`src/rtl/cordic_pkg.sv`:
```
// Shared CORDIC constants and types.
// Phase units are 1e-4 degree, so 90_0000 is 90 degrees.
// The quadrant type and helper are shared with the core's pre-map stage.
package cordic_pkg;

   localparam int PHASE_W   = 22;
   localparam int ANGLE_90  = 90_0000;
   localparam int ANGLE_180 = 180_0000;
   localparam int ANGLE_360 = 360_0000;

   typedef enum logic [1:0] {
      QUAD_I   = 2'd0,
      QUAD_II  = 2'd1,
      QUAD_III = 2'd2,
      QUAD_IV  = 2'd3
   } quad_e;

   // Quadrant of a phase that is already normalized to +/-180 degrees.
   function automatic quad_e phase_quad(input int p);
      if (p >= ANGLE_90)       return QUAD_II;
      else if (p >= 0)         return QUAD_I;
      else if (p >= -ANGLE_90) return QUAD_IV;
      else                     return QUAD_III;
   endfunction

endpackage

```
`src/rtl/cordic_sched_if.sv`:
```
// Bus between the requesters, the scheduler and the shared CORDIC core.
// slave  : scheduler view (takes requests and core results, drives the rest)
// master : environment view (requesters, core model, result consumer)
// req_phase packs requester i at bits [i*PHASE_W +: PHASE_W].
interface cordic_sched_if #(
   parameter int NUM_REQ = 2,
   parameter int PHASE_W = 22,
   parameter int DATA_W  = 16
);
   localparam int IDW = $clog2(NUM_REQ);

   logic [NUM_REQ-1:0]         req_valid;
   logic [NUM_REQ*PHASE_W-1:0] req_phase;
   logic [NUM_REQ-1:0]         req_ready;
   logic                       core_valid;
   logic [PHASE_W-1:0]         core_phase;
   logic [DATA_W-1:0]          core_cos;
   logic [DATA_W-1:0]          core_sin;
   logic                       rsp_valid;
   logic [IDW-1:0]             rsp_id;
   logic [DATA_W-1:0]          rsp_cos;
   logic [DATA_W-1:0]          rsp_sin;
   logic                       err_range;

   modport slave (
      input  req_valid, req_phase, core_cos, core_sin,
      output req_ready, core_valid, core_phase,
             rsp_valid, rsp_id, rsp_cos, rsp_sin, err_range
   );

   modport master (
      output req_valid, req_phase, core_cos, core_sin,
      input  req_ready, core_valid, core_phase,
             rsp_valid, rsp_id, rsp_cos, rsp_sin, err_range
   );

endinterface

```
`src/rtl/cordic_sched_rr_arbiter.sv`:
```
// Round-robin arbiter, N requesters.
// Ports: clk, aresetn (async active-low); req (request vector);
//        advance (move the pointer past the current grant);
//        grant (one-hot, combinational); grant_idx (index of grant).
// The pointer names the requester with highest priority this cycle.
module rr_arbiter #(
   parameter int N  = 2,
   parameter int IW = $clog2(N)
) (
   input  logic          clk,
   input  logic          aresetn,
   input  logic [N-1:0]  req,
   input  logic          advance,
   output logic [N-1:0]  grant,
   output logic [IW-1:0] grant_idx
);

   logic [IW-1:0] ptr_q, ptr_d;
   int            idx;

   // Scan from the pointer upward, wrapping; first hit wins.
   always_comb begin
      grant     = '0;
      grant_idx = '0;
      idx       = 0;
      for (int off = 0; off < N; off++) begin
         idx = int'(ptr_q) + off;
         if (idx >= N) idx = idx - N;
         if (grant == '0 && req[idx]) begin
            grant[idx] = 1'b1;
            grant_idx  = IW'(idx);
         end
      end
   end

   always_comb begin
      ptr_d = ptr_q;
      if (advance && grant != '0)
         ptr_d = (grant_idx == IW'(N - 1)) ? '0 : grant_idx + IW'(1);
   end

   always_ff @(posedge clk or negedge aresetn) begin
      if (!aresetn) ptr_q <= '0;
      else          ptr_q <= ptr_d;
   end

endmodule

```
`src/rtl/cordic_sched.sv`:
```
// CORDIC scheduler: shares one fixed-latency cos/sin core between NUM_REQ
// requesters. One round-robin grant per cycle; the granted phase is folded
// into +/-180 degrees and issued one cycle later; a {valid,id} tag line of
// depth CORDIC_LAT tracks each issue so the result returns with its owner.
// Ports: clk, aresetn (async active-low), bus (cordic_sched_if.slave).
// Optional macro CORDIC_SCHED_STATS_EN adds:
//    grant_cnt : per-requester saturating 16-bit grant counters
//    busy_max  : peak in-flight count, saturating at 255
module cordic_sched
   import cordic_pkg::*;
#(
   parameter int NUM_REQ    = 2,
   parameter int PHASE_W    = cordic_pkg::PHASE_W,
   parameter int DATA_W     = 16,
   parameter int CORDIC_LAT = 18
) (
   input  logic                    clk,
   input  logic                    aresetn,
   cordic_sched_if.slave           bus
`ifdef CORDIC_SCHED_STATS_EN
   ,
   output logic [NUM_REQ*16-1:0]   grant_cnt,
   output logic [7:0]              busy_max
`endif
);

   localparam int IDW = $clog2(NUM_REQ);

   logic [NUM_REQ-1:0]         grant;
   logic [IDW-1:0]             gidx;
   logic                       gv;
   logic signed [PHASE_W-1:0]  gphase, norm;
   int                         p_ext;
   logic                       oor;

   logic                       core_valid_q;
   logic [PHASE_W-1:0]         core_phase_q;
   logic [IDW-1:0]             core_id_q;
   logic [CORDIC_LAT-1:0]      vld_pipe_q;
   logic [CORDIC_LAT-1:0][IDW-1:0] id_pipe_q;
   logic                       rsp_valid_q;
   logic [IDW-1:0]             rsp_id_q;
   logic [DATA_W-1:0]          rsp_cos_q, rsp_sin_q;
   logic                       err_q;

   rr_arbiter #(.N(NUM_REQ), .IW(IDW)) u_arb (
      .clk       (clk),
      .aresetn   (aresetn),
      .req       (bus.req_valid),
      .advance   (gv),
      .grant     (grant),
      .grant_idx (gidx)
   );

   assign gv = |grant;

   // Single-step fold; out-of-range inputs are still folded once and flagged.
   always_comb begin
      gphase = bus.req_phase[int'(gidx)*PHASE_W +: PHASE_W];
      p_ext  = int'(gphase);
      norm   = gphase;
      if (p_ext > ANGLE_180)       norm = PHASE_W'(p_ext - ANGLE_360);
      else if (p_ext < -ANGLE_180) norm = PHASE_W'(p_ext + ANGLE_360);
      oor = (p_ext > ANGLE_360) || (p_ext < -ANGLE_360);
   end

   always_ff @(posedge clk or negedge aresetn) begin
      if (!aresetn) begin
         core_valid_q <= 1'b0;
         core_phase_q <= '0;
         core_id_q    <= '0;
         vld_pipe_q   <= '0;
         id_pipe_q    <= '0;
         rsp_valid_q  <= 1'b0;
         rsp_id_q     <= '0;
         rsp_cos_q    <= '0;
         rsp_sin_q    <= '0;
         err_q        <= 1'b0;
      end else begin
         core_valid_q <= gv;
         if (gv) begin
            core_phase_q <= norm;
            core_id_q    <= gidx;
         end
         if (gv && oor) err_q <= 1'b1;
         // Tag enters in the core_valid cycle so its tail meets core data.
         vld_pipe_q[0] <= core_valid_q;
         id_pipe_q[0]  <= core_id_q;
         for (int i = 1; i < CORDIC_LAT; i++) begin
            vld_pipe_q[i] <= vld_pipe_q[i-1];
            id_pipe_q[i]  <= id_pipe_q[i-1];
         end
         rsp_valid_q <= vld_pipe_q[CORDIC_LAT-1];
         if (vld_pipe_q[CORDIC_LAT-1]) begin
            rsp_id_q  <= id_pipe_q[CORDIC_LAT-1];
            rsp_cos_q <= bus.core_cos;
            rsp_sin_q <= bus.core_sin;
         end
      end
   end

   assign bus.req_ready  = grant;
   assign bus.core_valid = core_valid_q;
   assign bus.core_phase = core_phase_q;
   assign bus.rsp_valid  = rsp_valid_q;
   assign bus.rsp_id     = rsp_id_q;
   assign bus.rsp_cos    = rsp_cos_q;
   assign bus.rsp_sin    = rsp_sin_q;
   assign bus.err_range  = err_q;

`ifdef CORDIC_SCHED_STATS_EN
   logic [NUM_REQ-1:0][15:0] gcnt_q;
   logic [7:0]               bmax_q;
   int                       inflight;

   // In flight = issued to the core and not yet returned by it.
   always_comb begin
      inflight = int'(core_valid_q);
      for (int i = 0; i < CORDIC_LAT; i++) inflight = inflight + int'(vld_pipe_q[i]);
   end

   always_ff @(posedge clk or negedge aresetn) begin
      if (!aresetn) begin
         gcnt_q <= '0;
         bmax_q <= '0;
      end else begin
         for (int i = 0; i < NUM_REQ; i++)
            if (grant[i] && gcnt_q[i] != 16'hFFFF) gcnt_q[i] <= gcnt_q[i] + 16'd1;
         if (inflight > int'(bmax_q)) bmax_q <= (inflight > 255) ? 8'hFF : 8'(inflight);
      end
   end

   assign grant_cnt = gcnt_q;
   assign busy_max  = bmax_q;
`endif

endmodule

```
`src/flat_wrapper.sv`:
```
// flat-port wrapper written by rule: the top's interface ports become plain ports
module cordic_sched_flat import cordic_pkg::*;
#(
   parameter int NUM_REQ    = 2,
   parameter int PHASE_W    = cordic_pkg::PHASE_W,
   parameter int DATA_W     = 16,
   parameter int CORDIC_LAT = 18
)
  (clk, aresetn, bus_req_valid, bus_req_phase, bus_core_cos, bus_core_sin, bus_req_ready, bus_core_valid, bus_core_phase, bus_rsp_valid, bus_rsp_id, bus_rsp_cos, bus_rsp_sin, bus_err_range);
  cordic_sched_if #(.NUM_REQ(NUM_REQ), .PHASE_W(PHASE_W), .DATA_W(DATA_W)) bus_i ();
  input  logic clk;
  input  logic aresetn;
  input wire logic [$bits(bus_i.req_valid)-1:0] bus_req_valid;
  input wire logic [$bits(bus_i.req_phase)-1:0] bus_req_phase;
  input wire logic [$bits(bus_i.core_cos)-1:0] bus_core_cos;
  input wire logic [$bits(bus_i.core_sin)-1:0] bus_core_sin;
  output wire logic [$bits(bus_i.req_ready)-1:0] bus_req_ready;
  output wire logic [$bits(bus_i.core_valid)-1:0] bus_core_valid;
  output wire logic [$bits(bus_i.core_phase)-1:0] bus_core_phase;
  output wire logic [$bits(bus_i.rsp_valid)-1:0] bus_rsp_valid;
  output wire logic [$bits(bus_i.rsp_id)-1:0] bus_rsp_id;
  output wire logic [$bits(bus_i.rsp_cos)-1:0] bus_rsp_cos;
  output wire logic [$bits(bus_i.rsp_sin)-1:0] bus_rsp_sin;
  output wire logic [$bits(bus_i.err_range)-1:0] bus_err_range;
  assign bus_i.req_valid = bus_req_valid;
  assign bus_i.req_phase = bus_req_phase;
  assign bus_i.core_cos = bus_core_cos;
  assign bus_i.core_sin = bus_core_sin;
  assign bus_req_ready = bus_i.req_ready;
  assign bus_core_valid = bus_i.core_valid;
  assign bus_core_phase = bus_i.core_phase;
  assign bus_rsp_valid = bus_i.rsp_valid;
  assign bus_rsp_id = bus_i.rsp_id;
  assign bus_rsp_cos = bus_i.rsp_cos;
  assign bus_rsp_sin = bus_i.rsp_sin;
  assign bus_err_range = bus_i.err_range;
  cordic_sched #(.NUM_REQ(NUM_REQ), .PHASE_W(PHASE_W), .DATA_W(DATA_W), .CORDIC_LAT(CORDIC_LAT)) u_core (.clk(clk), .aresetn(aresetn), .bus(bus_i));
endmodule
```
`config.mk`:
```
export PLATFORM = ihp-sg13g2
export DESIGN_NAME = cordic_sched_flat
export DESIGN_NICKNAME = d
export VERILOG_FILES = /design/src/rtl/cordic_pkg.sv /design/src/rtl/cordic_sched_if.sv /design/src/rtl/cordic_sched_rr_arbiter.sv /design/src/rtl/cordic_sched.sv /design/src/flat_wrapper.sv
export SDC_FILE = /design/constraint.sdc
export NUM_CORES = 1
export LEC_CHECK = 0
export BUFFER_PORTS_ARGS = -buffer_cell sg13g2_buf_2
export CAP_MARGIN = 30
export CORE_MARGIN = 25
export CORE_UTILIZATION = 53
export DETAILED_ROUTE_END_ITERATION = 12
export GPL_TIMING_DRIVEN = 0
export MAX_ROUTING_LAYER = Metal4
export PLACE_DENSITY = 0.9
export SLEW_MARGIN = 20
export SYNTH_ARGS = -nofsm -noshare
export SYNTH_HDL_FRONTEND = slang
export SYNTH_SLANG_ARGS = --single-unit
```
`constraint.sdc`:
```
create_clock -name clk -period 2.1 [get_ports clk]
set_clock_uncertainty 0.15 [all_clocks]
set_input_delay 0.42 -clock clk [delete_from_list [all_inputs] [get_ports clk]]
set_output_delay 0.42 -clock clk [all_outputs]
set_load 0.02 [all_outputs]
```
==> impl_metrics.tcl <==
set metrics [dict create \
    status "finished with violations" \
    violations "fanout limit" \
    drv_fanout 1 \
    ys_warn_count 1 \
    timing.final.crit_period_ns 2.02 \
    synthCells 419 \
    relSlewSlack 0.885 \
    grt_pass1_wl_um 30100 \
    yosysSeqAreaShare 0.559 \
    path_delay_family "buffers and inverters" \
    cts_max_level 4 \
    end_kind "flip-flop" \
    critPathKind "flip-flop to flip-flop" \
    worstSkewPairLatency_ns 0.33 \
    cts-hold-fix-buffers 0 \
    slowest_stage "or4_1" \
    fin_crit_sh 0.963 \
    start_kind "flip-flop" \
    max_cap_violations 0 \
    drt-total-wl_um 20000 \
    grt_overflow 0 \
    grt_max_degree 17 \
    antenna_cells 0 \
    peakVddDrop_v 0.00920 \
    required_ns 2.13 \
    ant_nets 0 \
    hp-class "flip-flop to flip-flop" \
    tightestPinTransition_ns 0.289 \
    max_freq_mhz 495 \
    grt.total_usage 0.121 \
    syn-num-nets 499 \
    synthesis.area_um2 8320 \
    core_area_um2 15100 \
    p_leak_nw 375 \
    cts.sink_count 95 \
    dieArea_um2 30700 \
    antenna_found_initial 0 \
    layout-drive-gt1-share 0.304 \
    setup_violations 0 \
    hold_viol 0 \
    pin_count 140 \
    pwr_density_cell_nw_per_um2 408 \
    tritoncts "done" \
    wl_per_cell_um 32.8 \
    cpMostUsedCell "buf_8" \
    synth-main-ff-cell "dfrbpq_1" \
    clockBufferDepth 2 \
    wl_metal2_um 8820 \
    ys_seq_elements 95 \
    worstPathArrival_ns 2.06 \
    fp.dieH_um 175 \
    power_mw 4.24 \
    syn_area_per_cell_um2 19.9 \
    critPathBufInv 7 \
    path_clk_slew_ns 0.03 \
    slowest_delay_ns 0.20 \
    fp-row-count 32 \
    wl_metal4_um 1040 \
    place_hpwl_um 16400 \
    die_w_um 175 \
    nNetsFinal 690 \
    post_drt_via_cell_ratio 6.61 \
    place_congestion 0.758 \
    clockRootBuffer "buf_4" \
    critPathMaxFanout 8 \
    cts_inserted_buffers 17 \
    vias 4023 \
    taps 0 \
    syn_to_final_growth_pct 24.8 \
    start_util 0.551 \
    hold_ws_ns 0.0422 \
    first_global_vias 4113 \
    maxSlewViolCount 0 \
    firstDrtPassIters 5 \
    dr_wl_metal3_um 10100 \
    yosysUniqueCellTypes 34 \
    drtIter0Drc 211 \
    drc 0 \
    worstPathCellList "nand2b_2 > buf_8 > buf_4 > nand2_2 > buf_8 > buf_8 > buf_4 > or4_1 > a22oi_1 > buf_2 > buf_1 > and2_1 > nor3_1 > mux2_1 > a221oi_1" \
    io_buffers 136 \
]
==> final timing paths <==
| path | start | to | slack [ns] | cells past startpoint |
|---|---|---|---|---|
| hold reg to reg | u_core.id_pipe_q[10]$_DFF_PN0_ | u_core.id_pipe_q[11]$_DFF_PN0_ | 0.04 | 0 |
| setup / recovery | u_core.u_arb.ptr_q$_DFFE_PN0P_ | u_core.bus.core_phase[13]$_DFFE_PN0P_ | 0.08 | 15 |
| hold / removal | u_core.id_pipe_q[10]$_DFF_PN0_ | u_core.id_pipe_q[11]$_DFF_PN0_ | 0.04 | 0 |
| setup reg to reg | u_core.u_arb.ptr_q$_DFFE_PN0P_ | u_core.bus.core_phase[13]$_DFFE_PN0P_ | 0.08 | 15 |
| max in group asynchronous | aresetn | u_core.bus.core_phase[1]$_DFFE_PN0P_ | 0.76 | 5 |
| min in group asynchronous | aresetn | u_core.vld_pipe_q[13]$_DFF_PN0_ | 0.35 | 2 |
==> cells in the final DEF, fill, tap and decap left out, types with 7 or more instances in the layout <==
cell type  netlist  layout
nand2_1         22      22
dfrbpq_1        95      94
and3_1           7       7
nand3_1         21      21
a21oi_1         30      29
mux2_1          62      62
buf_1           11      40
nor2_1          26      26
nor3_1          13      13
inv_1           19      20
a221oi_1         9       9
buf_8            5      28
buf_2            6     138
o21ai_1         14      14
and2_1          19      19
==> state kept, by name, indices dropped and copies added (netlist names) <==
register / flops
u_core.u_arb.ptr_q: 1
u_core.bus.rsp_valid: 1
u_core.id_pipe_q: 18
u_core.core_id_q: 1
u_core.vld_pipe_q: 18
u_core.bus.rsp_sin: 16
u_core.bus.core_valid: 1
u_core.bus.rsp_id: 1
u_core.bus.core_phase: 22
u_core.bus.rsp_cos: 16
==> final cells by class <==
| type | instances | area, um2 |
|---|---|---|
| Clock buffer | 17 | 392 |
| Fill cell | 688 | 4700 |
| Timing Repair Buffer | 174 | 1650 |
| Clock inverter | 1 | 5.44 |
| Tie cell | 1 | 7.26 |
| Sequential cell | 95 | 4660 |
| Buffer | 22 | 294 |
| Inverter | 20 | 114 |
| Multi-Input combinational cell | 279 | 3270 |
==> power by group <==
| group | switching, mW | internal (mW) |
|---|---|---|
| registers | 0.0469 | 2.58 |
| clock network | 0.414 | 0.575 |
| logic | 0.332 | 0.286 |
==> kinds of logic (layout without fill, tap and decap cells) <==
| kind of cell | Yosys count | in the layout | share of synthesized area |
|---|---|---|---|
| compound gates | 65 | 65 | 0.0819 |
| xor+xnor | 3 | 3 | 0.00523 |
| buf+inv | 44 | 234 | 0.0475 |
| flops | 95 | 95 | 0.559 |
| mux | 63 | 63 | 0.138 |
| other cells | 1 | 1 | 0.000872 |
| simple gates | 148 | 148 | 0.168 |
==> metal layers <==
metal,share of wire,vias up,track usage
Metal1,-,1949,-
Metal5,0,-,-
Metal4,0.052,0,0.00274
Metal3,0.51,185,0.152
Metal2,0.44,1889,0.199
==> repair_timing <==
action,CTS,global route
endpoints found under the setup margin,20,14
gates resized for setup,21,7
setup buffers,3,2
pin swaps,2,1
==> Yosys cell counts (7+ instances only) <==
library cell	n	area share
nor2_1	26	0.023
o21ai_1	14	0.015
dfrbpq_1	95	0.56
nand2_1	22	0.019
mux2_1	62	0.14
nor3_1	13	0.014
a221oi_1	9	0.016
and3_1	7	0.011
buf_1	11	0.0096
nand3_1	21	0.023
inv_1	19	0.012
a21oi_1	30	0.033
and2_1	19	0.021
==> worst reg2reg max path, stage by stage, from the launching register on <==
cell      delay, ns
dfrbpq_2       0.19
nand2b_2       0.09
buf_8          0.07
buf_4          0.10
nand2_2        0.09
buf_8          0.10
buf_8          0.07
buf_4          0.09
or4_1          0.20
a22oi_1        0.10
buf_2          0.12
buf_1          0.13
and2_1         0.13
nor3_1         0.05
mux2_1         0.12
a221oi_1       0.09
==> per-stage QoR <==
step	area, um2	setup slack, ns	std cells	util	TNS [ns]
after floorplan	8320	0.309	419	-	0
after global placement	9560	0.00923	555	0.633	0
after detailed placement	9800	-0.644	588	0.649	-8.69
after CTS	10300	0.00481	608	0.685	0
after global routing	10400	-0.00424	609	0.688	-0.00625
final	10400	0.0779	609	0.688	0
Power figures use the tool's default switching activity.
